Note: the PDK is modified. The flow below ran on IHP SG13G2 with a modified .lib file, in which the cells' delays, pin capacitances and power were randomly rescaled. The results are therefore not those of the original IHP SG13G2. The other PDK files (.lef, .gds, wire RC) are unchanged.

`config.mk`:
```
export PLATFORM = ihp-sg13g2
export DESIGN_NAME = mem_port_arbiter_flat
export DESIGN_NICKNAME = d
export VERILOG_FILES = /design/src/rtl/mem_arb_pkg.sv /design/src/rtl/mem_port_arbiter_if.sv /design/src/rtl/arb_pick.sv /design/src/rtl/mem_port_arbiter.sv /design/src/flat_wrapper.sv
export SDC_FILE = /design/constraint.sdc
export NUM_CORES = 1
export LEC_CHECK = 0
export BUFFER_PORTS_ARGS = -buffer_cell sg13g2_buf_2
export CAP_MARGIN = 20
export CORE_AREA = 18 18 180 183
export CTS_CLUSTER_SIZE = 8
export DETAILED_ROUTE_END_ITERATION = 12
export DIE_AREA = 0 0 198 201
export GPL_TIMING_DRIVEN = 0
export LIB_FILES = /design/modified/sg13g2_stdcell_typ_1p20V_25C.lib
export PLACE_DENSITY = 0.86
export SYNTH_ARGS = -nofsm -noshare
export SYNTH_HDL_FRONTEND = slang
export SYNTH_SLANG_ARGS = --single-unit
```
`constraint.sdc`:
```
create_clock -name clk_i -period 1.45 [get_ports clk_i]
set_input_delay 0.435 -clock clk_i [delete_from_list [all_inputs] [get_ports clk_i]]
set_output_delay 0.435 -clock clk_i [all_outputs]
set_load 0.01 [all_outputs]
```
`src/rtl/mem_arb_pkg.sv`:
```
// mem_arb_pkg: shared state, id types and read-latency limits for mem_port_arbiter.
package mem_arb_pkg;
    typedef enum logic [1:0] {IDLE, ISSUE, WAIT, RESP} arb_state_e;
    typedef logic req_id_t;
    localparam int RD_LAT_MIN = 1;
    localparam int RD_LAT_MAX = 3;
endpackage

```
`src/rtl/mem_port_arbiter_if.sv`:
```
// mem_port_arbiter_if: requester and LSU-side signals of the arbiter; slave = arbiter, master = requesters/LSU.
interface mem_port_arbiter_if #(
    parameter int ADDR_W  = 32,
    parameter int DATA_W  = 32,
    parameter int MEMOP_W = 3
);
    logic               r0_req_i, r1_req_i;
    logic               r0_wren_i, r1_wren_i;
    logic [ADDR_W-1:0]  r0_addr_i, r1_addr_i;
    logic [DATA_W-1:0]  r0_wdata_i, r1_wdata_i;
    logic [MEMOP_W-1:0] r0_mem_op_i, r1_mem_op_i;
    logic               r0_gnt_o, r1_gnt_o;
    logic               r0_rvalid_o, r1_rvalid_o;
    logic [DATA_W-1:0]  r0_rdata_o, r1_rdata_o;
    logic               m_req_o, m_wren_o;
    logic [ADDR_W-1:0]  m_addr_o;
    logic [DATA_W-1:0]  m_wdata_o;
    logic [MEMOP_W-1:0] m_mem_op_o;
    logic [DATA_W-1:0]  m_rdata_i;

    modport slave (
        input  r0_req_i, r1_req_i, r0_wren_i, r1_wren_i, r0_addr_i, r1_addr_i,
               r0_wdata_i, r1_wdata_i, r0_mem_op_i, r1_mem_op_i, m_rdata_i,
        output r0_gnt_o, r1_gnt_o, r0_rvalid_o, r1_rvalid_o, r0_rdata_o, r1_rdata_o,
               m_req_o, m_wren_o, m_addr_o, m_wdata_o, m_mem_op_o
    );
    modport master (
        output r0_req_i, r1_req_i, r0_wren_i, r1_wren_i, r0_addr_i, r1_addr_i,
               r0_wdata_i, r1_wdata_i, r0_mem_op_i, r1_mem_op_i, m_rdata_i,
        input  r0_gnt_o, r1_gnt_o, r0_rvalid_o, r1_rvalid_o, r0_rdata_o, r1_rdata_o,
               m_req_o, m_wren_o, m_addr_o, m_wdata_o, m_mem_op_o
    );
endinterface

```
`src/rtl/arb_pick.sv`:
```
// arb_pick: two-way winner select; MEM_ARB_RR_EN builds a last-grant pointer for round-robin ties,
// otherwise requester 0 always wins a tie.
module arb_pick
    import mem_arb_pkg::*;
(
    input  logic    clk_i,
    input  logic    rst_ni,
    input  logic    req0_i,
    input  logic    req1_i,
    input  logic    upd_i,
    output req_id_t win_o
);
`ifdef MEM_ARB_RR_EN
    req_id_t last_q;
    assign win_o = (req0_i && req1_i) ? ~last_q : req_id_t'(!req0_i);
    // Reset to 1 so requester 0 takes the first tie.
    always_ff @(posedge clk_i or negedge rst_ni)
        if (!rst_ni) last_q <= req_id_t'(1'b1);
        else if (upd_i) last_q <= win_o;
`else
    logic unused;
    assign unused = ^{clk_i, rst_ni, upd_i, req1_i};
    assign win_o = req_id_t'(!req0_i);
`endif
endmodule

```
`src/rtl/mem_port_arbiter.sv`:
```
// mem_port_arbiter: serialises two requesters onto the single LSU port and returns load data to the issuer.
// Define MEM_ARB_RR_EN for round-robin tie-breaking (default: fixed priority, requester 0).
module mem_port_arbiter
    import mem_arb_pkg::*;
#(
    parameter int ADDR_W  = 32,
    parameter int DATA_W  = 32,
    parameter int MEMOP_W = 3,
    parameter int RD_LAT  = 1
) (
    input  logic              clk_i,
    input  logic              rst_ni,
    mem_port_arbiter_if.slave bus,
    output logic              busy_o
);
    localparam int LAT = RD_LAT < RD_LAT_MIN ? RD_LAT_MIN : RD_LAT > RD_LAT_MAX ? RD_LAT_MAX : RD_LAT;

    arb_state_e         state_q, state_d;
    req_id_t            id_q, id_d, win;
    logic [1:0]         cnt_q, cnt_d;
    logic               m_wren_q, m_wren_d;
    logic [ADDR_W-1:0]  m_addr_q, m_addr_d;
    logic [DATA_W-1:0]  m_wdata_q, m_wdata_d;
    logic [MEMOP_W-1:0] m_op_q, m_op_d;
    logic [DATA_W-1:0]  rdata0_q, rdata0_d, rdata1_q, rdata1_d;
    logic               start, cap;

    assign start = state_q == IDLE && (bus.r0_req_i || bus.r1_req_i);

    arb_pick u_pick (
        .clk_i,
        .rst_ni,
        .req0_i(bus.r0_req_i),
        .req1_i(bus.r1_req_i),
        .upd_i (start),
        .win_o (win)
    );

    always_comb begin
        state_d   = state_q;
        id_d      = id_q;
        cnt_d     = cnt_q;
        m_wren_d  = m_wren_q;
        m_addr_d  = m_addr_q;
        m_wdata_d = m_wdata_q;
        m_op_d    = m_op_q;
        rdata0_d  = rdata0_q;
        rdata1_d  = rdata1_q;
        cap       = 1'b0;
        unique case (state_q)
            IDLE: if (start) begin
                state_d   = ISSUE;
                id_d      = win;
                m_wren_d  = win ? bus.r1_wren_i : bus.r0_wren_i;
                m_addr_d  = win ? bus.r1_addr_i : bus.r0_addr_i;
                m_wdata_d = win ? bus.r1_wdata_i : bus.r0_wdata_i;
                m_op_d    = win ? bus.r1_mem_op_i : bus.r0_mem_op_i;
            end
            ISSUE: begin
                cnt_d   = 2'(LAT - 1);
                cap     = !m_wren_q && LAT == 1;
                state_d = m_wren_q ? IDLE : (LAT > 1 ? WAIT : RESP);
            end
            // The cycle whose count would reach zero is the one the LSU data is valid in.
            WAIT: begin
                cnt_d   = cnt_q - 2'd1;
                cap     = cnt_q == 2'd1;
                state_d = cap ? RESP : WAIT;
            end
            RESP: state_d = IDLE;
            default: state_d = IDLE;
        endcase
        if (cap && !id_q) rdata0_d = bus.m_rdata_i;
        if (cap && id_q) rdata1_d = bus.m_rdata_i;
    end

    always_ff @(posedge clk_i or negedge rst_ni)
        if (!rst_ni) begin
            state_q   <= IDLE;
            id_q      <= '0;
            cnt_q     <= '0;
            m_wren_q  <= 1'b0;
            m_addr_q  <= '0;
            m_wdata_q <= '0;
            m_op_q    <= '0;
            rdata0_q  <= '0;
            rdata1_q  <= '0;
        end else begin
            state_q   <= state_d;
            id_q      <= id_d;
            cnt_q     <= cnt_d;
            m_wren_q  <= m_wren_d;
            m_addr_q  <= m_addr_d;
            m_wdata_q <= m_wdata_d;
            m_op_q    <= m_op_d;
            rdata0_q  <= rdata0_d;
            rdata1_q  <= rdata1_d;
        end

    assign bus.m_req_o     = state_q == ISSUE;
    assign bus.r0_gnt_o    = state_q == ISSUE && !id_q;
    assign bus.r1_gnt_o    = state_q == ISSUE && id_q;
    assign bus.r0_rvalid_o = state_q == RESP && !id_q;
    assign bus.r1_rvalid_o = state_q == RESP && id_q;
    assign bus.r0_rdata_o  = rdata0_q;
    assign bus.r1_rdata_o  = rdata1_q;
    assign bus.m_wren_o    = m_wren_q;
    assign bus.m_addr_o    = m_addr_q;
    assign bus.m_wdata_o   = m_wdata_q;
    assign bus.m_mem_op_o  = m_op_q;
    assign busy_o          = state_q != IDLE;
endmodule

```
`src/flat_wrapper.sv`:
```
// flat-port wrapper written by rule: the top's interface ports become plain ports
module mem_port_arbiter_flat import mem_arb_pkg::*;
#(
    parameter int ADDR_W  = 32,
    parameter int DATA_W  = 32,
    parameter int MEMOP_W = 3,
    parameter int RD_LAT  = 1
)
  (clk_i, rst_ni, busy_o, bus_r0_req_i, bus_r1_req_i, bus_r0_wren_i, bus_r1_wren_i, bus_r0_addr_i, bus_r1_addr_i, bus_r0_wdata_i, bus_r1_wdata_i, bus_r0_mem_op_i, bus_r1_mem_op_i, bus_m_rdata_i, bus_r0_gnt_o, bus_r1_gnt_o, bus_r0_rvalid_o, bus_r1_rvalid_o, bus_r0_rdata_o, bus_r1_rdata_o, bus_m_req_o, bus_m_wren_o, bus_m_addr_o, bus_m_wdata_o, bus_m_mem_op_o);
  mem_port_arbiter_if #(.ADDR_W(ADDR_W), .DATA_W(DATA_W), .MEMOP_W(MEMOP_W)) bus_i ();
  input  logic clk_i;
  input  logic rst_ni;
  output logic busy_o;
  input wire logic [$bits(bus_i.r0_req_i)-1:0] bus_r0_req_i;
  input wire logic [$bits(bus_i.r1_req_i)-1:0] bus_r1_req_i;
  input wire logic [$bits(bus_i.r0_wren_i)-1:0] bus_r0_wren_i;
  input wire logic [$bits(bus_i.r1_wren_i)-1:0] bus_r1_wren_i;
  input wire logic [$bits(bus_i.r0_addr_i)-1:0] bus_r0_addr_i;
  input wire logic [$bits(bus_i.r1_addr_i)-1:0] bus_r1_addr_i;
  input wire logic [$bits(bus_i.r0_wdata_i)-1:0] bus_r0_wdata_i;
  input wire logic [$bits(bus_i.r1_wdata_i)-1:0] bus_r1_wdata_i;
  input wire logic [$bits(bus_i.r0_mem_op_i)-1:0] bus_r0_mem_op_i;
  input wire logic [$bits(bus_i.r1_mem_op_i)-1:0] bus_r1_mem_op_i;
  input wire logic [$bits(bus_i.m_rdata_i)-1:0] bus_m_rdata_i;
  output wire logic [$bits(bus_i.r0_gnt_o)-1:0] bus_r0_gnt_o;
  output wire logic [$bits(bus_i.r1_gnt_o)-1:0] bus_r1_gnt_o;
  output wire logic [$bits(bus_i.r0_rvalid_o)-1:0] bus_r0_rvalid_o;
  output wire logic [$bits(bus_i.r1_rvalid_o)-1:0] bus_r1_rvalid_o;
  output wire logic [$bits(bus_i.r0_rdata_o)-1:0] bus_r0_rdata_o;
  output wire logic [$bits(bus_i.r1_rdata_o)-1:0] bus_r1_rdata_o;
  output wire logic [$bits(bus_i.m_req_o)-1:0] bus_m_req_o;
  output wire logic [$bits(bus_i.m_wren_o)-1:0] bus_m_wren_o;
  output wire logic [$bits(bus_i.m_addr_o)-1:0] bus_m_addr_o;
  output wire logic [$bits(bus_i.m_wdata_o)-1:0] bus_m_wdata_o;
  output wire logic [$bits(bus_i.m_mem_op_o)-1:0] bus_m_mem_op_o;
  assign bus_i.r0_req_i = bus_r0_req_i;
  assign bus_i.r1_req_i = bus_r1_req_i;
  assign bus_i.r0_wren_i = bus_r0_wren_i;
  assign bus_i.r1_wren_i = bus_r1_wren_i;
  assign bus_i.r0_addr_i = bus_r0_addr_i;
  assign bus_i.r1_addr_i = bus_r1_addr_i;
  assign bus_i.r0_wdata_i = bus_r0_wdata_i;
  assign bus_i.r1_wdata_i = bus_r1_wdata_i;
  assign bus_i.r0_mem_op_i = bus_r0_mem_op_i;
  assign bus_i.r1_mem_op_i = bus_r1_mem_op_i;
  assign bus_i.m_rdata_i = bus_m_rdata_i;
  assign bus_r0_gnt_o = bus_i.r0_gnt_o;
  assign bus_r1_gnt_o = bus_i.r1_gnt_o;
  assign bus_r0_rvalid_o = bus_i.r0_rvalid_o;
  assign bus_r1_rvalid_o = bus_i.r1_rvalid_o;
  assign bus_r0_rdata_o = bus_i.r0_rdata_o;
  assign bus_r1_rdata_o = bus_i.r1_rdata_o;
  assign bus_m_req_o = bus_i.m_req_o;
  assign bus_m_wren_o = bus_i.m_wren_o;
  assign bus_m_addr_o = bus_i.m_addr_o;
  assign bus_m_wdata_o = bus_i.m_wdata_o;
  assign bus_m_mem_op_o = bus_i.m_mem_op_o;
  mem_port_arbiter #(.ADDR_W(ADDR_W), .DATA_W(DATA_W), .MEMOP_W(MEMOP_W), .RD_LAT(RD_LAT)) u_core (.clk_i(clk_i), .rst_ni(rst_ni), .bus(bus_i), .busy_o(busy_o));
endmodule
```
`ihp-sg13g2_excerpts/config.mk`:
```
# Excerpt of ihp-sg13g2/config.mk
# A value set with ?= is a default, which the design's own settings replace.
export DONT_USE_CELLS += \
sg13g2_lgcp_1 \
sg13g2_sighold \
sg13g2_slgcp_1 \
sg13g2_dfrbp_2
export MIN_ROUTING_LAYER    ?= Metal2
export MAX_ROUTING_LAYER    ?= Metal5
```
`ihp-sg13g2_excerpts/tech.lef`:
```
# Excerpt of ihp-sg13g2/lef/sg13g2_tech.lef
LAYER Metal2
  TYPE ROUTING ;
  DIRECTION VERTICAL ;
  PITCH 0.48 ;
  WIDTH 0.20 ;
END Metal2
LAYER Metal3
  TYPE ROUTING ;
  DIRECTION HORIZONTAL ;
  PITCH 0.42 ;
  WIDTH 0.20 ;
END Metal3
LAYER Metal4
  TYPE ROUTING ;
  DIRECTION VERTICAL ;
  PITCH 0.48 ;
  WIDTH 0.20 ;
END Metal4
LAYER Metal5
  TYPE ROUTING ;
  DIRECTION HORIZONTAL ;
  PITCH 0.42 ;
  WIDTH 0.20 ;
END Metal5
# Excerpt of ihp-sg13g2/lef/sg13g2_stdcell.lef
SITE CoreSite
  CLASS CORE ;
  SIZE 0.48 BY 3.78 ;
END CoreSite
```
`ihp-sg13g2_excerpts/setRC.tcl`:
```
# Excerpt of ihp-sg13g2/setRC.tcl
# kohm/um and pF/um, for estimates until the routed wires are extracted.
set_layer_rc -layer Metal2 -resistance 2.53519E-03 -capacitance 1.69121E-04
set_layer_rc -layer Metal3 -resistance 1.54329E-03 -capacitance 1.82832E-04
set_layer_rc -layer Metal4 -resistance 6.31424E-04 -capacitance 1.66454E-04
set_layer_rc -layer Metal5 -resistance 6.84051E-04 -capacitance 8.57431E-05
set_wire_rc -signal -resistance 2.07259E-03 -capacitance 1.73072E-04
set_wire_rc -clock -resistance 2.48603E-03 -capacitance 1.44812E-04
```
`ihp-sg13g2_excerpts/modified/cells.lib`:
```
/* modified .lib (not the original values) */
/* An excerpt, not the whole library; the values are the modified ones that the flow read. It holds,
   for a selection of cell families, the type with the most total area after synthesis of run 1.
   Some cells of the worst setup path after layout of run 1 are included. Delay tables are given for
   some arcs of that path, cut to the rows and columns near its slews and loads. Where several
   tables fit an arc's edges, the slowest sets its delay; tables that set no delay on this path are
   left out. The other tables are samples, cut to their first index points. Other cells, attributes
   and tables are omitted. */
/* /design/modified/sg13g2_stdcell_typ_1p20V_25C.lib (modified) */
library (sg13g2_stdcell_typ_1p20V_25C) {
  delay_model : table_lookup;
  capacitive_load_unit (1,pf);
  leakage_power_unit : "1pW";
  time_unit : "1ns";
  voltage_unit : "1V";
  input_threshold_pct_fall : 50;
  input_threshold_pct_rise : 50;
  nom_voltage : 1.2;
  output_threshold_pct_fall : 50;
  output_threshold_pct_rise : 50;
  slew_lower_threshold_pct_fall : 20;
  slew_lower_threshold_pct_rise : 20;
  slew_upper_threshold_pct_fall : 80;
  slew_upper_threshold_pct_rise : 80;
  power_lut_template (POWER_7x7ds1) {
    variable_1 : input_transition_time;
    variable_2 : total_output_net_capacitance;
  }
  lu_table_template (TIMING_DELAY_7x7ds1) {
    variable_1 : input_net_transition;
    variable_2 : total_output_net_capacitance;
  }
  power_lut_template (passive_POWER_7x1ds1) {
    variable_1 : input_transition_time;
  }
  cell (sg13g2_a21oi_1) {
    area : 9.072;
    cell_leakage_power : 105.319;
    pin (Y) {
      direction : "output";
      function : "!((A1*A2)+B1)";
      max_capacitance : 0.3;
      internal_power () {
        related_pin : "B1";
        rise_power (POWER_7x7ds1) {
          index_1 ("0.0186, 0.0966, 0.174");
          index_2 ("0.001, 0.0234");
          values ( \
            "0.00242526, 0.00290915", \
            "0.00236097, 0.00264001", \
            "0.00252751, 0.00255723" \
          );
        }
      }
    }
    pin (A1) {
      direction : "input";
      capacitance : 0.00430991;
    }
    pin (A2) {
      direction : "input";
      capacitance : 0.00436077;
    }
    pin (B1) {
      direction : "input";
      capacitance : 0.00411595;
    }
  }
  cell (sg13g2_a22oi_1) {
    area : 10.8486;
    pin (Y) {
      direction : "output";
      function : "!((A1*A2)+(B1*B2))";
      max_capacitance : 0.3;
      timing () {
        related_pin : "A2";
        timing_sense : negative_unate;
        timing_type : combinational;
        when : "(A1 * B1)";
        cell_fall (TIMING_DELAY_7x7ds1) {
          index_1 ("0.0186, 0.0966");
          index_2 ("0.001, 0.0234, 0.039");
          values ( \
            "0.0778955, 0.230797, 0.334165", \
            "0.126499, 0.290901, 0.394917" \
          );
        }
      }
    }
    pin (A1) {
      direction : "input";
      capacitance : 0.00443816;
    }
    pin (A2) {
      direction : "input";
      capacitance : 0.00442684;
    }
    pin (B1) {
      direction : "input";
      capacitance : 0.00434415;
    }
    pin (B2) {
      direction : "input";
      capacitance : 0.00431201;
    }
  }
  cell (sg13g2_and2_1) {
    area : 9.072;
    cell_leakage_power : 147.243;
    pin (X) {
      direction : "output";
      function : "(A*B)";
      max_capacitance : 0.3;
      timing () {
        related_pin : "A";
        timing_sense : positive_unate;
        timing_type : combinational;
        cell_rise (TIMING_DELAY_7x7ds1) {
          index_1 ("0.0186, 0.0966");
          index_2 ("0.001, 0.0234");
          values ( \
            "0.0974573, 0.198571", \
            "0.144776, 0.24732" \
          );
        }
      }
    }
    pin (A) {
      direction : "input";
      capacitance : 0.00284767;
    }
    pin (B) {
      direction : "input";
      capacitance : 0.00284045;
    }
  }
  cell (sg13g2_buf_16) {
    area : 45.36;
    cell_leakage_power : 1468.51;
    pin (X) {
      direction : "output";
      function : "A";
      max_capacitance : 4.8;
    }
    pin (A) {
      direction : "input";
      capacitance : 0.0168794;
    }
  }
  cell (sg13g2_buf_2) {
    area : 9.072;
    pin (X) {
      direction : "output";
      function : "A";
      max_capacitance : 0.6;
      timing () {
        related_pin : "A";
        timing_sense : positive_unate;
        timing_type : combinational;
        cell_rise (TIMING_DELAY_7x7ds1) {
          index_1 ("0.0186, 0.0966");
          index_2 ("0.001, 0.0468");
          values ( \
            "0.0515828, 0.116106", \
            "0.0860277, 0.151545" \
          );
        }
      }
    }
    pin (A) {
      direction : "input";
      capacitance : 0.00259307;
    }
  }
  cell (sg13g2_dfrbpq_1) {
    area : 48.9888;
    cell_leakage_power : 638.145;
    pin (Q) {
      direction : "output";
      function : "IQ";
      max_capacitance : 0.3;
      timing () {
        related_pin : "CLK";
        timing_sense : non_unate;
        timing_type : rising_edge;
        cell_rise (TIMING_DELAY_7x7ds1) {
          index_1 ("0.0186, 0.0966");
          index_2 ("0.001, 0.0234, 0.039");
          values ( \
            "0.154749, 0.21934, 0.262223", \
            "0.191944, 0.257105, 0.300103" \
          );
        }
      }
    }
    pin (CLK) {
      direction : "input";
      capacitance : 0.0034621;
      internal_power () {
        rise_power (passive_POWER_7x1ds1) {
          index_1 ("0.0186, 0.0966");
          values ( \
            "0.013919, 0.0134322" \
          );
        }
      }
    }
    pin (D) {
      direction : "input";
      capacitance : 0.00177452;
    }
    pin (RESET_B) {
      direction : "input";
      capacitance : 0.00635832;
    }
    ff (IQ,IQN) {
      clear : "RESET_B'";
      clocked_on : "CLK";
      next_state : "D";
    }
  }
  cell (sg13g2_inv_2) {
    area : 7.2576;
    cell_leakage_power : 224.202;
    pin (Y) {
      direction : "output";
      function : "!(A)";
      max_capacitance : 0.6;
      timing () {
        related_pin : "A";
        timing_sense : negative_unate;
        timing_type : combinational;
        cell_rise (TIMING_DELAY_7x7ds1) {
          index_1 ("0.0186, 0.0966");
          index_2 ("0.001, 0.0468, 0.078");
          values ( \
            "0.0173453, 0.081773, 0.123723", \
            "0.0326536, 0.122915, 0.166546" \
          );
        }
      }
    }
    pin (A) {
      direction : "input";
      capacitance : 0.00822858;
    }
  }
  cell (sg13g2_mux2_1) {
    area : 18.144;
    cell_leakage_power : 327.631;
    pin (X) {
      direction : "output";
      function : "(!S*A0)+(S*A1)";
      max_capacitance : 0.3;
      timing () {
        related_pin : "S";
        timing_sense : negative_unate;
        timing_type : combinational;
        when : "(A0 * !A1)";
        cell_fall (TIMING_DELAY_7x7ds1) {
          index_1 ("0.0186, 0.0966");
          index_2 ("0.001, 0.0234");
          values ( \
            "0.138607, 0.204684", \
            "0.171992, 0.237997" \
          );
        }
      }
      internal_power () {
        related_pin : "S";
        rise_power (POWER_7x7ds1) {
          index_1 ("0.0186, 0.0966, 0.174");
          index_2 ("0.001, 0.0234");
          values ( \
            "0.0161567, 0.0168341", \
            "0.0159941, 0.0166372", \
            "0.0159385, 0.0164556" \
          );
        }
      }
    }
    pin (A0) {
      direction : "input";
      capacitance : 0.00264152;
    }
    pin (A1) {
      direction : "input";
      capacitance : 0.00274038;
    }
    pin (S) {
      direction : "input";
      capacitance : 0.00479779;
    }
  }
  cell (sg13g2_nand2b_1) {
    area : 9.072;
    cell_leakage_power : 132.477;
    pin (Y) {
      direction : "output";
      function : "!(!A_N*B)";
      max_capacitance : 0.3;
    }
    pin (A_N) {
      direction : "input";
      capacitance : 0.00266819;
    }
    pin (B) {
      direction : "input";
      capacitance : 0.00360019;
    }
  }
  cell (sg13g2_nand2b_2) {
    area : 14.5152;
    pin (Y) {
      direction : "output";
      function : "!(!A_N*B)";
      max_capacitance : 0.6;
      timing () {
        related_pin : "B";
        timing_sense : negative_unate;
        timing_type : combinational;
        cell_fall (TIMING_DELAY_7x7ds1) {
          index_1 ("0.0186, 0.0966, 0.174");
          index_2 ("0.001, 0.0468");
          values ( \
            "0.0456442, 0.214299", \
            "0.0805903, 0.282824", \
            "0.100004, 0.342383" \
          );
        }
      }
    }
    pin (A_N) {
      direction : "input";
      capacitance : 0.00261762;
    }
    pin (B) {
      direction : "input";
      capacitance : 0.00668264;
    }
  }
  cell (sg13g2_nor2_2) {
    area : 10.8864;
    pin (Y) {
      direction : "output";
      function : "!(A+B)";
      max_capacitance : 0.3;
      timing () {
        related_pin : "B";
        timing_sense : negative_unate;
        timing_type : combinational;
        cell_rise (TIMING_DELAY_7x7ds1) {
          index_1 ("0.0186, 0.0966");
          index_2 ("0.001, 0.0234");
          values ( \
            "0.0403792, 0.129112", \
            "0.0670604, 0.173215" \
          );
        }
      }
    }
    pin (A) {
      direction : "input";
      capacitance : 0.00545512;
    }
    pin (B) {
      direction : "input";
      capacitance : 0.00526806;
    }
  }
  cell (sg13g2_nor2b_1) {
    area : 9.072;
    cell_leakage_power : 121.14;
    pin (Y) {
      direction : "output";
      function : "!(A+!B_N)";
      max_capacitance : 0.3;
    }
    pin (A) {
      direction : "input";
      capacitance : 0.00274807;
    }
    pin (B_N) {
      direction : "input";
      capacitance : 0.00212997;
    }
  }
  cell (sg13g2_o21ai_1) {
    area : 9.072;
    cell_leakage_power : 162.099;
    pin (Y) {
      direction : "output";
      function : "!((A1+A2)*B1)";
      max_capacitance : 0.3;
      timing () {
        related_pin : "A1";
        timing_sense : negative_unate;
        timing_type : combinational;
        cell_rise (TIMING_DELAY_7x7ds1) {
          index_1 ("0.0186, 0.0966");
          index_2 ("0.001, 0.0234");
          values ( \
            "0.082215, 0.275061", \
            "0.117278, 0.314919" \
          );
        }
      }
    }
    pin (A1) {
      direction : "input";
      capacitance : 0.00337155;
    }
    pin (A2) {
      direction : "input";
      capacitance : 0.0033406;
    }
    pin (B1) {
      direction : "input";
      capacitance : 0.00320963;
    }
  }
  cell (sg13g2_xor2_1) {
    area : 14.5152;
    cell_leakage_power : 188.513;
    pin (X) {
      direction : "output";
      function : "(A^B)";
      max_capacitance : 0.3;
      timing () {
        related_pin : "A";
        timing_sense : non_unate;
        timing_type : combinational;
        cell_rise (TIMING_DELAY_7x7ds1) {
          index_1 ("0.0186, 0.0966");
          index_2 ("0.001, 0.0234");
          values ( \
            "0.0675351, 0.219267", \
            "0.100441, 0.257332" \
          );
        }
      }
    }
    pin (A) {
      direction : "input";
      capacitance : 0.00666451;
    }
    pin (B) {
      direction : "input";
      capacitance : 0.00595731;
    }
  }
}
```
The following results are with the modified .lib, not the original.
# Cells and area after synthesis of run 1, for the excerpt's cell types

Instances and area:

| cell type                    | number | area (sq um) |
|---|---|---|
| dfrbpq_1                     | 137    | 6,711.5 |
| a21oi_1                      | 136    | 1,233.8 |
| mux2_1                       | 66     | 1,197.5 |
| nor2b_1                      | 69     | 626.0 |
| buf_16                       | 4      | 181.4 |
| buf_2                        | 16     | 145.2 |
| nand2b_1                     | 4      | 36.3 |
| o21ai_1                      | 4      | 36.3 |
| and2_1                       | 3      | 27.2 |
| nor2_2                       | 2      | 21.8 |
| inv_2                        | 2      | 14.5 |
| nand2b_2                     | 1      | 14.5 |
| xor2_1                       | 1      | 14.5 |
| a22oi_1                      | 1      | 10.8 |
| types not in the excerpt (7) | 96     | 783.8 |
| total                        | 542    | 11,055.1 |

# Cell delays on the worst setup path of the routed design of run 1

Extracted parasitics: loads include the wires, and delays are computed at the effective capacitance, not at the whole load.

Path type: register to register
Launch clock arrival: 0.3439 ns

Arc by arc:

| cell type | pins     | edge in and out | input wire delay (ns) | slew at the input (ns) | fanout | load capacitance (pF) | arc delay (ns) |
|---|---|---|---|---|---|---|---|
| dfrbpq_1  | CLK to Q | rise to rise    | 0.0000                | 0.0261                 | 1      | 0.0103                | 0.1852 |
| buf_8     | A to X   | rise to rise    | 0.0001                | 0.0508                 | 2      | 0.0226                | 0.0735 |
| buf_16    | A to X   | rise to rise    | 0.0004                | 0.0237                 | 7      | 0.0366                | 0.0601 |
| nand2b_2  | B to Y   | rise to fall    | 0.0006                | 0.0211                 | 2      | 0.0120                | 0.0876 |
| inv_2     | A to Y   | fall to rise    | 0.0001                | 0.0823                 | 3      | 0.0163                | 0.0583 |
| buf_2     | A to X   | rise to rise    | 0.0002                | 0.0483                 | 1      | 0.0070                | 0.0732 |
| a22oi_1   | A2 to Y  | rise to fall    | 0.0001                | 0.0250                 | 2      | 0.0086                | 0.1341 |
| buf_1     | A to X   | fall to fall    | 0.0001                | 0.1243                 | 1      | 0.0055                | 0.0956 |
| buf_2     | A to X   | fall to fall    | 0.0001                | 0.0274                 | 2      | 0.0102                | 0.0713 |
| nor2_2    | B to Y   | fall to rise    | 0.0001                | 0.0261                 | 2      | 0.0090                | 0.0753 |
| buf_2     | A to X   | rise to rise    | 0.0000                | 0.0709                 | 2      | 0.0223                | 0.1047 |
| buf_8     | A to X   | rise to rise    | 0.0005                | 0.0518                 | 3      | 0.0324                | 0.0773 |
| buf_1     | A to X   | rise to rise    | 0.0005                | 0.0276                 | 1      | 0.0063                | 0.0635 |
| mux2_1    | S to X   | rise to fall    | 0.0001                | 0.0320                 | 1      | 0.0179                | 0.1940 |

Data arrival time: 1.7010 ns
Required time: 1.6616 ns
Slack: -0.0393 ns

The following results are with the modified .lib, not the original.
==> results of run 1 <==
==> flip-flops by register name, summed over array words and instances, names as in the netlist <==
| name | flops |
|---|---|
| u_core.bus.r0_rdata_o | 32 |
| u_core.bus.m_wren_o | 1 |
| u_core.state_q | 2 |
| u_core.bus.r1_rdata_o | 32 |
| u_core.bus.m_wdata_o | 32 |
| u_core.bus.m_mem_op_o | 3 |
| u_core.id_q | 1 |
| u_core.bus.m_addr_o | 32 |
| u_core.cnt_q | 2 |
==> what timing repair did <==
item,CTS,global route
pin swaps,4,4
hold buffers,0,0
setup buffers,15,15
resized for setup,66,32
endpoints found under the setup margin,137,111
==> synth_stat cells <==
master | n | area (um^2)
a21oi_1 | 136 | 1234
a22oi_1 | 1 | 10.85
and2_1 | 3 | 27.22
and3_1 | 1 | 12.70
buf_1 | 15 | 108.9
buf_16 | 4 | 181.4
buf_2 | 16 | 145.2
buf_8 | 5 | 117.9
dfrbpq_1 | 137 | 6711
inv_1 | 1 | 5.443
inv_2 | 2 | 14.52
mux2_1 | 66 | 1198
nand2_1 | 2 | 14.52
nand2b_1 | 4 | 36.29
nand2b_2 | 1 | 14.52
nor2_1 | 71 | 515.3
nor2_2 | 2 | 21.77
nor2b_1 | 69 | 626.0
nor3_1 | 1 | 9.072
o21ai_1 | 4 | 36.29
xor2_1 | 1 | 14.52
==> power by group through the flow <==
stage	sequential, W	clock [W]	combinational (W)
2_1_floorplan	0.0106	0	0.00319
3_3_place_gp	0.0104	0	0.00615
3_5_place_dp	0.0104	0	0.00646
4_1_cts	0.0104	0.00633	0.00703
5_1_grt	0.0105	0.00655	0.00787
6_report	0.0104	0.00633	0.00744
==> cell usage in the layout (no fill, tap or decap) <==
cell / count
inv_2: 3
nand2_1: 1
nor2_2: 3
buf_4: 24
buf_2: 336
and3_1: 1
buf_1: 66
and2_1: 3
nand2b_1: 4
nor3_1: 1
buf_8: 43
nor2b_2: 1
dfrbpq_2: 1
a22oi_1: 1
nor2_1: 70
dfrbpq_1: 136
o21ai_1: 4
nor2b_1: 68
nand2_2: 1
nand2b_2: 1
xor2_1: 1
mux2_1: 66
buf_16: 26
a21oi_2: 15
a21oi_1: 121
==> worst max path at each step <==
| stage | end | from | slack [ns] | depth (start not counted) |
|---|---|---|---|---|
| 3_5_place_dp | u_core.bus.m_wdata_o[19]$_DFFE_PN0P_ | bus_r0_req_i | -0.67 | 9 |
| 4_1_cts | bus_r1_gnt_o | u_core.state_q[1]$_DFFE_PN0P_ | -0.06 | 5 |
| 6_report | u_core.bus.r0_rdata_o[12]$_DFFE_PN0P_ | u_core.state_q[0]$_DFFE_PN0P_ | -0.04 | 13 |
| 5_1_grt | u_core.bus.r1_rdata_o[15]$_DFFE_PN0P_ | u_core.state_q[0]$_DFFE_PN0P_ | -0.13 | 11 |
| 2_1_floorplan | u_core.bus.r1_rdata_o[10]$_DFFE_PN0P_ | u_core.state_q[1]$_DFFE_PN0P_ | 0.08 | 8 |
| 3_3_place_gp | u_core.bus.m_wdata_o[19]$_DFFE_PN0P_ | rst_ni | -1.04 | 1 |
==> through the flow <==
stage	setup TNS [ns]	util	area [um^2]	total power [W]
after floorplan	0	-	11060	0.01383
after global placement	-151.10	0.5271	13860	0.01650
after detailed placement	-63.50	0.5442	14310	0.01683
after CTS	-0.1407	0.6221	16360	0.02374
after global routing	-5.318	0.6339	16670	0.02493
final	-0.1433	0.6339	16670	0.02416
==> cells by family (layout without fill, tap and decap cells) <==
group           count (synthesis)  count (layout)
flops                         137             137
compound gates                141             141
xor+xnor                        1               1
simple gates                  154             154
buf+inv                        43             498
mux                            66              66
==> metal layers <==
metal | up-vias | routed length [um] | GRT usage
Metal4 | 0 | 1062 | 0.004195
Metal1 | 2858 | - | -
Metal3 | 143 | 13880 | 0.1598
Metal5 | - | 0 | 0
Metal2 | 2692 | 18690 | 0.2840
==> cell type report <==
| type | count | share of cell area |
|---|---|---|
| inverter | 3 | 0.001306 |
| sequential | 137 | 0.4028 |
| timing repair buffer | 398 | 0.2347 |
| clock buffer | 58 | 0.09808 |
| buffer | 39 | 0.03135 |
| multi-input combinational | 362 | 0.2318 |
==> run_results.csv, run 1 <==
group,metric,value,unit
synthesis,synth_area,0.01106,mm^2
floorplan,chipWidth,198,um
drt,drc,0,
synthesis,yosysSeqAreaShare,0.6071,
clocking,cts-buffers-inserted,49,
global_route,grt_usage,0.1081,
synthesis,synth-simple-area-share,0.1155,
layout,antenna_cells,0,
timing,rsz0062_at_grt,"yes",
min_path,hold_class,"in2reg",
layout,final-instance-count-excl-fill,997,
global_route,grt_pass1_wl,47210,um
synthesis,yosysWarnings,1,
floorplan,core_area,0.02629,mm^2
synthesis,synth_compound_area_frac,0.1159,
clocking,clock_latency,0.34,ns
worst_setup_path,r2r_start,"u_core.state_q[0]$_DFFE_PN0P_",
pwr,clock_power_share,0.262,
synthesis,syn_avg_cell_area,20.40,um^2
worst_setup_path,reg2reg_to,"u_core.bus.r0_rdata_o[12]$_DFFE_PN0P_",
floorplan,die_h,201,um
timing,fin_ws,-0.03934,ns
pwr,swShare,0.2066,
place,io_buffers,309,
place,dp.cells,913,
worst_setup_path,critPathSlowestCell,"dfrbpq_1",
place,gp_congestion,0.5854,
place,pre_cts_ws,-0.6749,ns
pwr,p_sw,0.004993,W
worst_setup_path,worstRegToRegCells,13,
worst_setup_path,crit_path_end_kind,"register",
drt,routedWlPerCell,33.74,um
timing,hold_viol_final,0,
min_path,hold_depth,2,
clocking,htreeDepth,5,
synthesis,muxShareOfSynthArea,0.1083,
place,dp_hpwl,25500,um
floorplan,rows,43,
global_route,grt_overflow_total,0,
worst_setup_path,cp.required,1.66,ns
timing,drv_fanout,1,
pwr,power_frac_seq,0.430,
synthesis,syn_nets,714,
layout,fin_nets,1162,
synthesis,synth_comb_area_leader,"compound AO/OA/AOI/OAI gates",
worst_setup_path,cp_max_fo,7,
pwr,vdd_drop_max,0.02111,V
layout,layout-drive-gt1-share,0.4554,
drt,vias,5693,
drt,wirelength,33640,um
global_route,grt_pass1_vias,5853,
worst_setup_path,cpLargestDelayFamily,"buffers and inverters",
outcome,violations,"max-fanout violations, negative setup slack",
global_route,antenna_found_initial,0,
worst_setup_path,r2r_slack,-0.04,ns
drt,drtIter0Drc,353,
timing,fin_crit,1.489,ns
synthesis,synth_cell_type_count,21,
drt,drtAntennaViolNets,0,
floorplan,dieArea,0.03980,mm^2
floorplan,start_util,0.4205,
synthesis,synth_seq_cells,137,
worst_setup_path,crit_type,"reg2reg",
layout,area_delta_synth_final,50.76,%
timing,period_share,1.027,
worst_setup_path,crit_arrival,1.70,ns
layout,multiInputGateArea,0.003863,mm^2
layout,seqCellArea,0.006713,mm^2
worst_setup_path,slowest_delay,0.19,ns
worst_setup_path,cpMostUsedCell,"buf_2",
floorplan,tap_cells,0,
timing,slew-limit-headroom,0.8763,
pwr,intPower,0.01917,W
min_path,hold_start,"bus_m_rdata_i[30]",
pwr,p_per_area,1450,mW/mm^2
synthesis,synth_xor_area_frac,0.001313,
clocking,cts_buffer_depth,3,
drt,vias_per_cell,5.710,
flow_run,maxCapViolations,0,
timing,setup_viol,9,
worst_setup_path,path_cells,"buf_8, buf_16, nand2b_2, inv_2, buf_2, a22oi_1, buf_1, buf_2, nor2_2, buf_2, buf_8, buf_1, mux2_1",
clocking,clock-sinks,137,
timing,clock.fmax,671.4,MHz
floorplan,io_pins,310,
outcome,status,"finished, violations left",
pwr,power_frac_comb,0.308,
drt,dr.pass1.iters,4,
worst_setup_path,startpoint_type,"register",
min_path,hold_end,"u_core.bus.r1_rdata_o[30]$_DFFE_PN0P_",
worst_setup_path,worst-path-buf-inv,9,
synthesis,synth_cells,542,
pwr,power_leakage,1069,nW
global_route,grt_max_degree,17,
layout,fillers,1243,
clocking,cts_root_buf,"buf_8",
timing,hold_ws,0.2880,ns
timing,slew_violations,0,
timing,skew,0.01826,ns
clocking,cts_tree,"built",
timing,tightestPinTransition,0.3101,ns
clocking,clk_pin_slew,0.03,ns
No activity file was read; power rests on OpenSTA's default activity.
==> inputs of run 2 (changes only) <==
==> constraint.sdc (replaced) <==
create_clock -name clk_i -period 1.25 [get_ports clk_i]
set_input_delay 0.375 -clock clk_i [delete_from_list [all_inputs] [get_ports clk_i]]
set_output_delay 0.375 -clock clk_i [all_outputs]
set_load 0.01 [all_outputs]
The following results are with the modified .lib, not the original.
==> run 2 against run 1 <==
The run still ends with max-fanout violations, negative setup slack unresolved. Die area did not move. Design area grew 6.6%. First-iteration DRC count is 36% lower. Register-to-register slack lost 0.19 ns. Global-route usage hardly changed. Worst hold slack got worse by 0.053 ns. Utilization increased by 4.2 points. Sequential power grew 16%. Clock power up 16%. Critical path depth is 1 lower. Flip-flop and latch count unchanged. Cell count increased by 0.10%. Critical path type unchanged. Highest routed layer unchanged.
==> run_results.csv, run 2 (same netlist as run 1, synthesis figures left out) <==
group,metric,value,unit
outcome,status,"finished, violations left",
outcome,violations,"max-fanout violations, negative setup slack",
worst_setup_path,worstRegToRegCells,12,
place,io_buffers,309,
place,dp_hpwl,24860,um
layout,final_area,0.01776,mm^2
pwr,vdd_drop_max,0.01264,V
global_route,use_metal3,0.1654,
clocking,clock-sinks,137,
drt,vias,5679,
global_route,antenna_found_initial,0,
floorplan,tap_cells,0,
timing,period_share,1.185,
worst_setup_path,crit_arrival,1.68,ns
worst_setup_path,cp_max_fo,8,
global_route,grt_overflow_total,0,
min_path,hold_class,"in2reg",
min_path,hold_depth,2,
timing,hold_ws,0.2348,ns
min_path,hold_start,"bus_m_rdata_i[16]",
layout,seqCellArea,0.006713,mm^2
layout,post-route-util,0.6755,
worst_setup_path,r2r_slack,-0.23,ns
timing,slew_violations,0,
pwr,power,0.02996,W
worst_setup_path,cp.required,1.45,ns
layout,final-instance-count-excl-fill,998,
timing,slew-limit-headroom,0.8906,
timing,setup_viol,121,
layout,multiInputGateArea,0.004126,mm^2
layout,fillers,1154,
clocking,cts_buffer_depth,3,
drt,dr.pass1.iters,4,
drt,drtAntennaViolNets,0,
layout,antenna_cells,0,
timing,drv_fanout,1,
layout,final_common_cell,"buf_2",
floorplan,die_h,201,um
timing,fin_ws,-0.2311,ns
drt,wirelength,33280,um
place,gp_congestion,0.5921,
drt,drc,0,
global_route,grt_pass1_wl,47710,um
layout,area_delta_synth_final,60.66,%
clocking,htreeDepth,5,
layout,final_cell_mix,"buf_2, dfrbpq_1, a21oi_1",
drt,routedWlPerCell,33.35,um
worst_setup_path,crit_type,"reg2reg",
place,dp.cells,913,
global_route,grt_usage,0.1081,
global_route,grt_max_degree,17,
drt,vias_per_cell,5.690,
pwr,p_per_area,1687,mW/mm^2
timing,clock.fmax,675.2,MHz
floorplan,dieArea,0.03980,mm^2
worst_setup_path,startpoint_type,"register",
clocking,cts_root_buf,"buf_8",
pwr,power_leakage,1002,nW
timing,hold_viol_final,0,
worst_setup_path,crit_path_end_kind,"register",
clocking,cts_tree,"built",
drt,drtIter0Drc,227,
global_route,grt_pass1_vias,6064,
layout,layout-drive-gt1-share,0.5240,
floorplan,core_area,0.02629,mm^2
clocking,cts_hold_buf,0,
clocking,clock_latency,0.33,ns
timing,fin_crit,1.481,ns
floorplan,chipWidth,198,um
global_route,use_metal2,0.2766,
floorplan,rows,43,
clocking,cts-buffers-inserted,49,
timing,rsz0062_at_grt,"yes",
timing,skew,0.006778,ns
flow_run,maxCapViolations,0,
place,place_area,0.01432,mm^2
global_route,gr-max-usage-layer,"Metal2",
clocking,clk_pin_slew,0.03,ns
floorplan,io_pins,310,
worst_setup_path,reg2reg_to,"u_core.bus.r0_rdata_o[9]$_DFFE_PN0P_",
layout,fin_nets,1162,
timing,tightestPinTransition,0.2743,ns
global_route,metal4_usage,0.004082,
floorplan,start_util,0.4205,
min_path,hold_end,"u_core.bus.r0_rdata_o[16]$_DFFE_PN0P_",
worst_setup_path,r2r_start,"u_core.state_q[1]$_DFFE_PN0P_",
run 2: cell count changes in the layout (fill, tap and decap cells not counted), sizes merged:
cell	change
buf	+1
run 2: timing repair:
item                                    CTS  global route
resized for setup                       172            55
pin swaps                                 7             3
setup buffers                            31             3
endpoints found under the setup margin  139           138
run 2: where the power goes:
| group | total, W | switching [W] | internal, W |
|---|---|---|---|
| Sequential | 0.0121 | 0.000805 | 0.0113 |
| Clock | 0.00735 | 0.00175 | 0.00560 |
| Combinational | 0.0105 | 0.00361 | 0.00690 |
| Total | 0.0300 | 0.00617 | 0.0238 |
run 2: worst max path at each step:
stage	start	end	slack [ns]
6_report	u_core.state_q[1]$_DFFE_PN0P_	u_core.bus.r0_rdata_o[9]$_DFFE_PN0P_	-0.23
4_1_cts	u_core.state_q[1]$_DFFE_PN0P_	bus_r1_gnt_o	-0.21
3_5_place_dp	bus_r0_req_i	u_core.bus.m_wdata_o[26]$_DFFE_PN0P_	-0.74
5_1_grt	u_core.state_q[1]$_DFFE_PN0P_	u_core.bus.r0_rdata_o[9]$_DFFE_PN0P_	-0.30
3_3_place_gp	rst_ni	u_core.bus.m_wdata_o[3]$_DFFE_PN0P_	-1.15
2_1_floorplan	u_core.state_q[1]$_DFFE_PN0P_	u_core.bus.r1_rdata_o[10]$_DFFE_PN0P_	-0.08
run 2: final cells by class:
class,count,area share
inverters,3,0.001226
plain buffers,34,0.03545
repair buffers,403,0.2606
flip-flops and latches,137,0.3780
multi-input cells,362,0.2323
clock buffers,59,0.09245
run 2: metal layers:
metal   up-vias  wire, um
Metal4        0       810
Metal2     2681     18380
Metal3      120     14090
Metal1     2878         -
Metal5        -         0
run 2: worst max-delay path: stages, from the launching register on:
cell and delay, ns:
dfrbpq_2 0.20, buf_16 0.07, nand2b_2 0.19, inv_2 0.07, a22oi_1 0.13, buf_2 0.10
buf_1 0.07, nor2_2 0.09, buf_8 0.09, buf_16 0.06, buf_16 0.06, buf_16 0.06
mux2_1 0.16
run 2: metrics by stage:
stage,setup TNS [ns],worst slack (ns)
floorplan,-4.889,-0.08203
global placement,-179.57,-1.150
detailed placement,-87.89,-0.7396
CTS,-11.66,-0.2078
global route,-23.31,-0.3013
finish,-14.16,-0.2311
==> inputs of run 3 (changes only) <==
--- a/config.mk
+++ b/config.mk
@@ -7,10 +7,10 @@
 export LEC_CHECK = 0
 export BUFFER_PORTS_ARGS = -buffer_cell sg13g2_buf_2
 export CAP_MARGIN = 20
-export CORE_AREA = 18 18 180 183
+export CORE_AREA = 18 18 189 175
 export CTS_CLUSTER_SIZE = 8
 export DETAILED_ROUTE_END_ITERATION = 12
-export DIE_AREA = 0 0 198 201
+export DIE_AREA = 0 0 207 193
 export GPL_TIMING_DRIVEN = 0
 export LIB_FILES = /design/modified/sg13g2_stdcell_typ_1p20V_25C.lib
 export PLACE_DENSITY = 0.86
The following results are with the modified .lib, not the original.
==> run 3 against run 2 <==
The flow still finishes with violations (max-fanout violations, negative setup slack). Sequential power about the same. First-iteration DRC count down 7.5%. Via count down 2.6%. Setup slack better by 0.058 ns. Non-clock buffer count up 6. Design area up 0.83%. Utilization up 0.26 points. Worst hold slack better by 0.0068 ns. Critical path depth down 3. Total power up 0.71%. Maximum frequency up 4.1%. Critical endpoint is now u_core.bus.r1_rdata_o[17]$_DFFE_PN0P_. Largest cell class unchanged. Largest power group unchanged. Highest routed layer unchanged.
==> run_results.csv, run 3 (same netlist as run 1, synthesis figures left out) <==
group,metric,value,unit
outcome,status,"finished, violations left",
outcome,violations,"max-fanout violations, negative setup slack",
clocking,cts_tree,"built",
place,gp_congestion,0.5921,
clocking,cts-buffers-inserted,49,
timing,fin_ws,-0.1733,ns
worst_setup_path,crit_arrival,1.63,ns
layout,antenna_cells,0,
timing,rsz0062_at_grt,"yes",
timing,setup_viol,71,
timing,slew-limit-headroom,0.8937,
flow_run,maxCapViolations,0,
drt,wl_metal3,13400,um
timing,clock.fmax,702.6,MHz
drt,drtIter0Drc,210,
drt,drc,0,
timing,setup_tns,-8.824,ns
clocking,cts_buffer_depth,3,
layout,final_common_cell,"buf_2",
min_path,hold_end,"u_core.bus.r0_rdata_o[28]$_DFFE_PN0P_",
timing,slew_violations,0,
drt,wirelength,32010,um
timing,period_share,1.139,
min_path,hold_class,"in2reg",
floorplan,io_pins,310,
drt,routedWlPerCell,31.92,um
floorplan,dieArea,0.03995,mm^2
clocking,htreeDepth,5,
timing,hold_viol_final,0,
min_path,hold_depth,2,
layout,final-instance-count-excl-fill,1003,
clocking,clk_pin_slew,0.03,ns
worst_setup_path,r2r_start,"u_core.state_q[1]$_DFFE_PN0P_",
layout,area_delta_synth_final,61.99,%
place,place_area,0.01431,mm^2
worst_setup_path,startpoint_type,"register",
min_path,hold_start,"bus_m_rdata_i[28]",
drt,drtAntennaViolNets,0,
global_route,grt_pass1_wl,45560,um
floorplan,die_h,193,um
place,io_buffers,309,
global_route,grt_pass1_vias,5930,
timing,drv_fanout,1,
timing,skew,0.003651,ns
drt,vias,5534,
floorplan,chipWidth,207,um
floorplan,start_util,0.4186,
clocking,clock_latency,0.33,ns
clocking,cts_root_buf,"buf_8",
floorplan,rows,41,
global_route,antenna_found_initial,0,
layout,final_cell_mix,"buf_2, dfrbpq_1, a21oi_1",
drt,dr.pass1.iters,4,
worst_setup_path,cp_max_fo,8,
place,dp.cells,912,
worst_setup_path,crit_path_end_kind,"register",
drt,vias_per_cell,5.517,
drt,wl_metal2,18210,um
floorplan,tap_cells,0,
layout,layout-drive-gt1-share,0.5474,
worst_setup_path,worstRegToRegCells,9,
layout,post-route-util,0.6781,
layout,final_area,0.01791,mm^2
clocking,cts_hold_buf,0,
pwr,p_per_area,1685,mW/mm^2
floorplan,core_area,0.02641,mm^2
worst_setup_path,r2r_slack,-0.17,ns
timing,fin_crit,1.423,ns
worst_setup_path,reg2reg_to,"u_core.bus.r1_rdata_o[17]$_DFFE_PN0P_",
drt,routed-wl-metal4,405,um
pwr,power_leakage,1003,nW
place,dp_hpwl,24370,um
clocking,clock-sinks,137,
worst_setup_path,crit_type,"reg2reg",
global_route,grt_max_degree,17,
global_route,grt_usage,0.1024,
place,pre_cts_ws,-0.7353,ns
worst_setup_path,cp.required,1.45,ns
pwr,vdd_drop_max,0.01268,V
timing,tightestPinTransition,0.2665,ns
layout,fin_nets,1168,
global_route,grt_overflow_total,0,
==> run 3: timing repair <==
action / in CTS / in global routing
gates resized for setup: 170 / 74
pin swaps: 8 / 4
setup buffers: 30 / 11
setup endpoints to repair: 139 / 139
==> run 3: layout make-up <==
type | instances | area, um^2
multi-input combinational | 362 | 4224
fill | 1151 | 8500
timing repair buffer | 407 | 4572
inverter | 3 | 19.96
clock buffer | 58 | 1635
buffer | 36 | 742.1
sequential | 137 | 6715
==> run 3: stage by stage <==
stage          hold slack (ns)  power, W
2_1_floorplan           0.3235   0.01605
3_3_place_gp            0.3062   0.01911
3_5_place_dp            0.3073   0.01954
5_1_grt                 0.2071   0.03113
6_report                0.2415   0.03017
4_1_cts                 0.2129   0.02912
==> run 3: worst max-delay path by stage <==
stage,endpoint,slack [ns],cells after the start,from
after floorplan,u_core.bus.r1_rdata_o[10]$_DFFE_PN0P_,-0.08,8,u_core.state_q[1]$_DFFE_PN0P_
after global placement,u_core.bus.m_wdata_o[2]$_DFFE_PN0P_,-1.17,1,rst_ni
after detailed placement,u_core.bus.r1_rdata_o[26]$_DFFE_PN0P_,-0.74,10,u_core.state_q[1]$_DFFE_PN0P_
after CTS,bus_r1_gnt_o,-0.25,6,u_core.state_q[1]$_DFFE_PN0P_
after global routing,bus_r1_gnt_o,-0.24,5,u_core.state_q[1]$_DFFE_PN0P_
final,u_core.bus.r1_rdata_o[17]$_DFFE_PN0P_,-0.17,9,u_core.state_q[1]$_DFFE_PN0P_
==> run 3: per-layer routing <==
metal   global-route usage  share of wire  vias up
Metal1                   -              -     2881
Metal2              0.2621           0.57     2570
Metal3              0.1577           0.42       83
Metal4            0.001458          0.013        0
Metal5                   0              0        -
==> run 3: worst max-delay path, cell delays in order, from the launching register on <==
cell and delay, ns:
dfrbpq_2 0.19, nand2b_2 0.19, inv_2 0.06, a22oi_1 0.12, buf_2 0.12, nand2b_2 0.22, buf_8 0.12, buf_16 0.07
buf_16 0.07, mux2_1 0.14
==> run 3: power by group <==
part	internal, W	switching, W
Sequential	0.0113	0.000808
Clock	0.00558	0.00170
Combinational	0.00709	0.00370
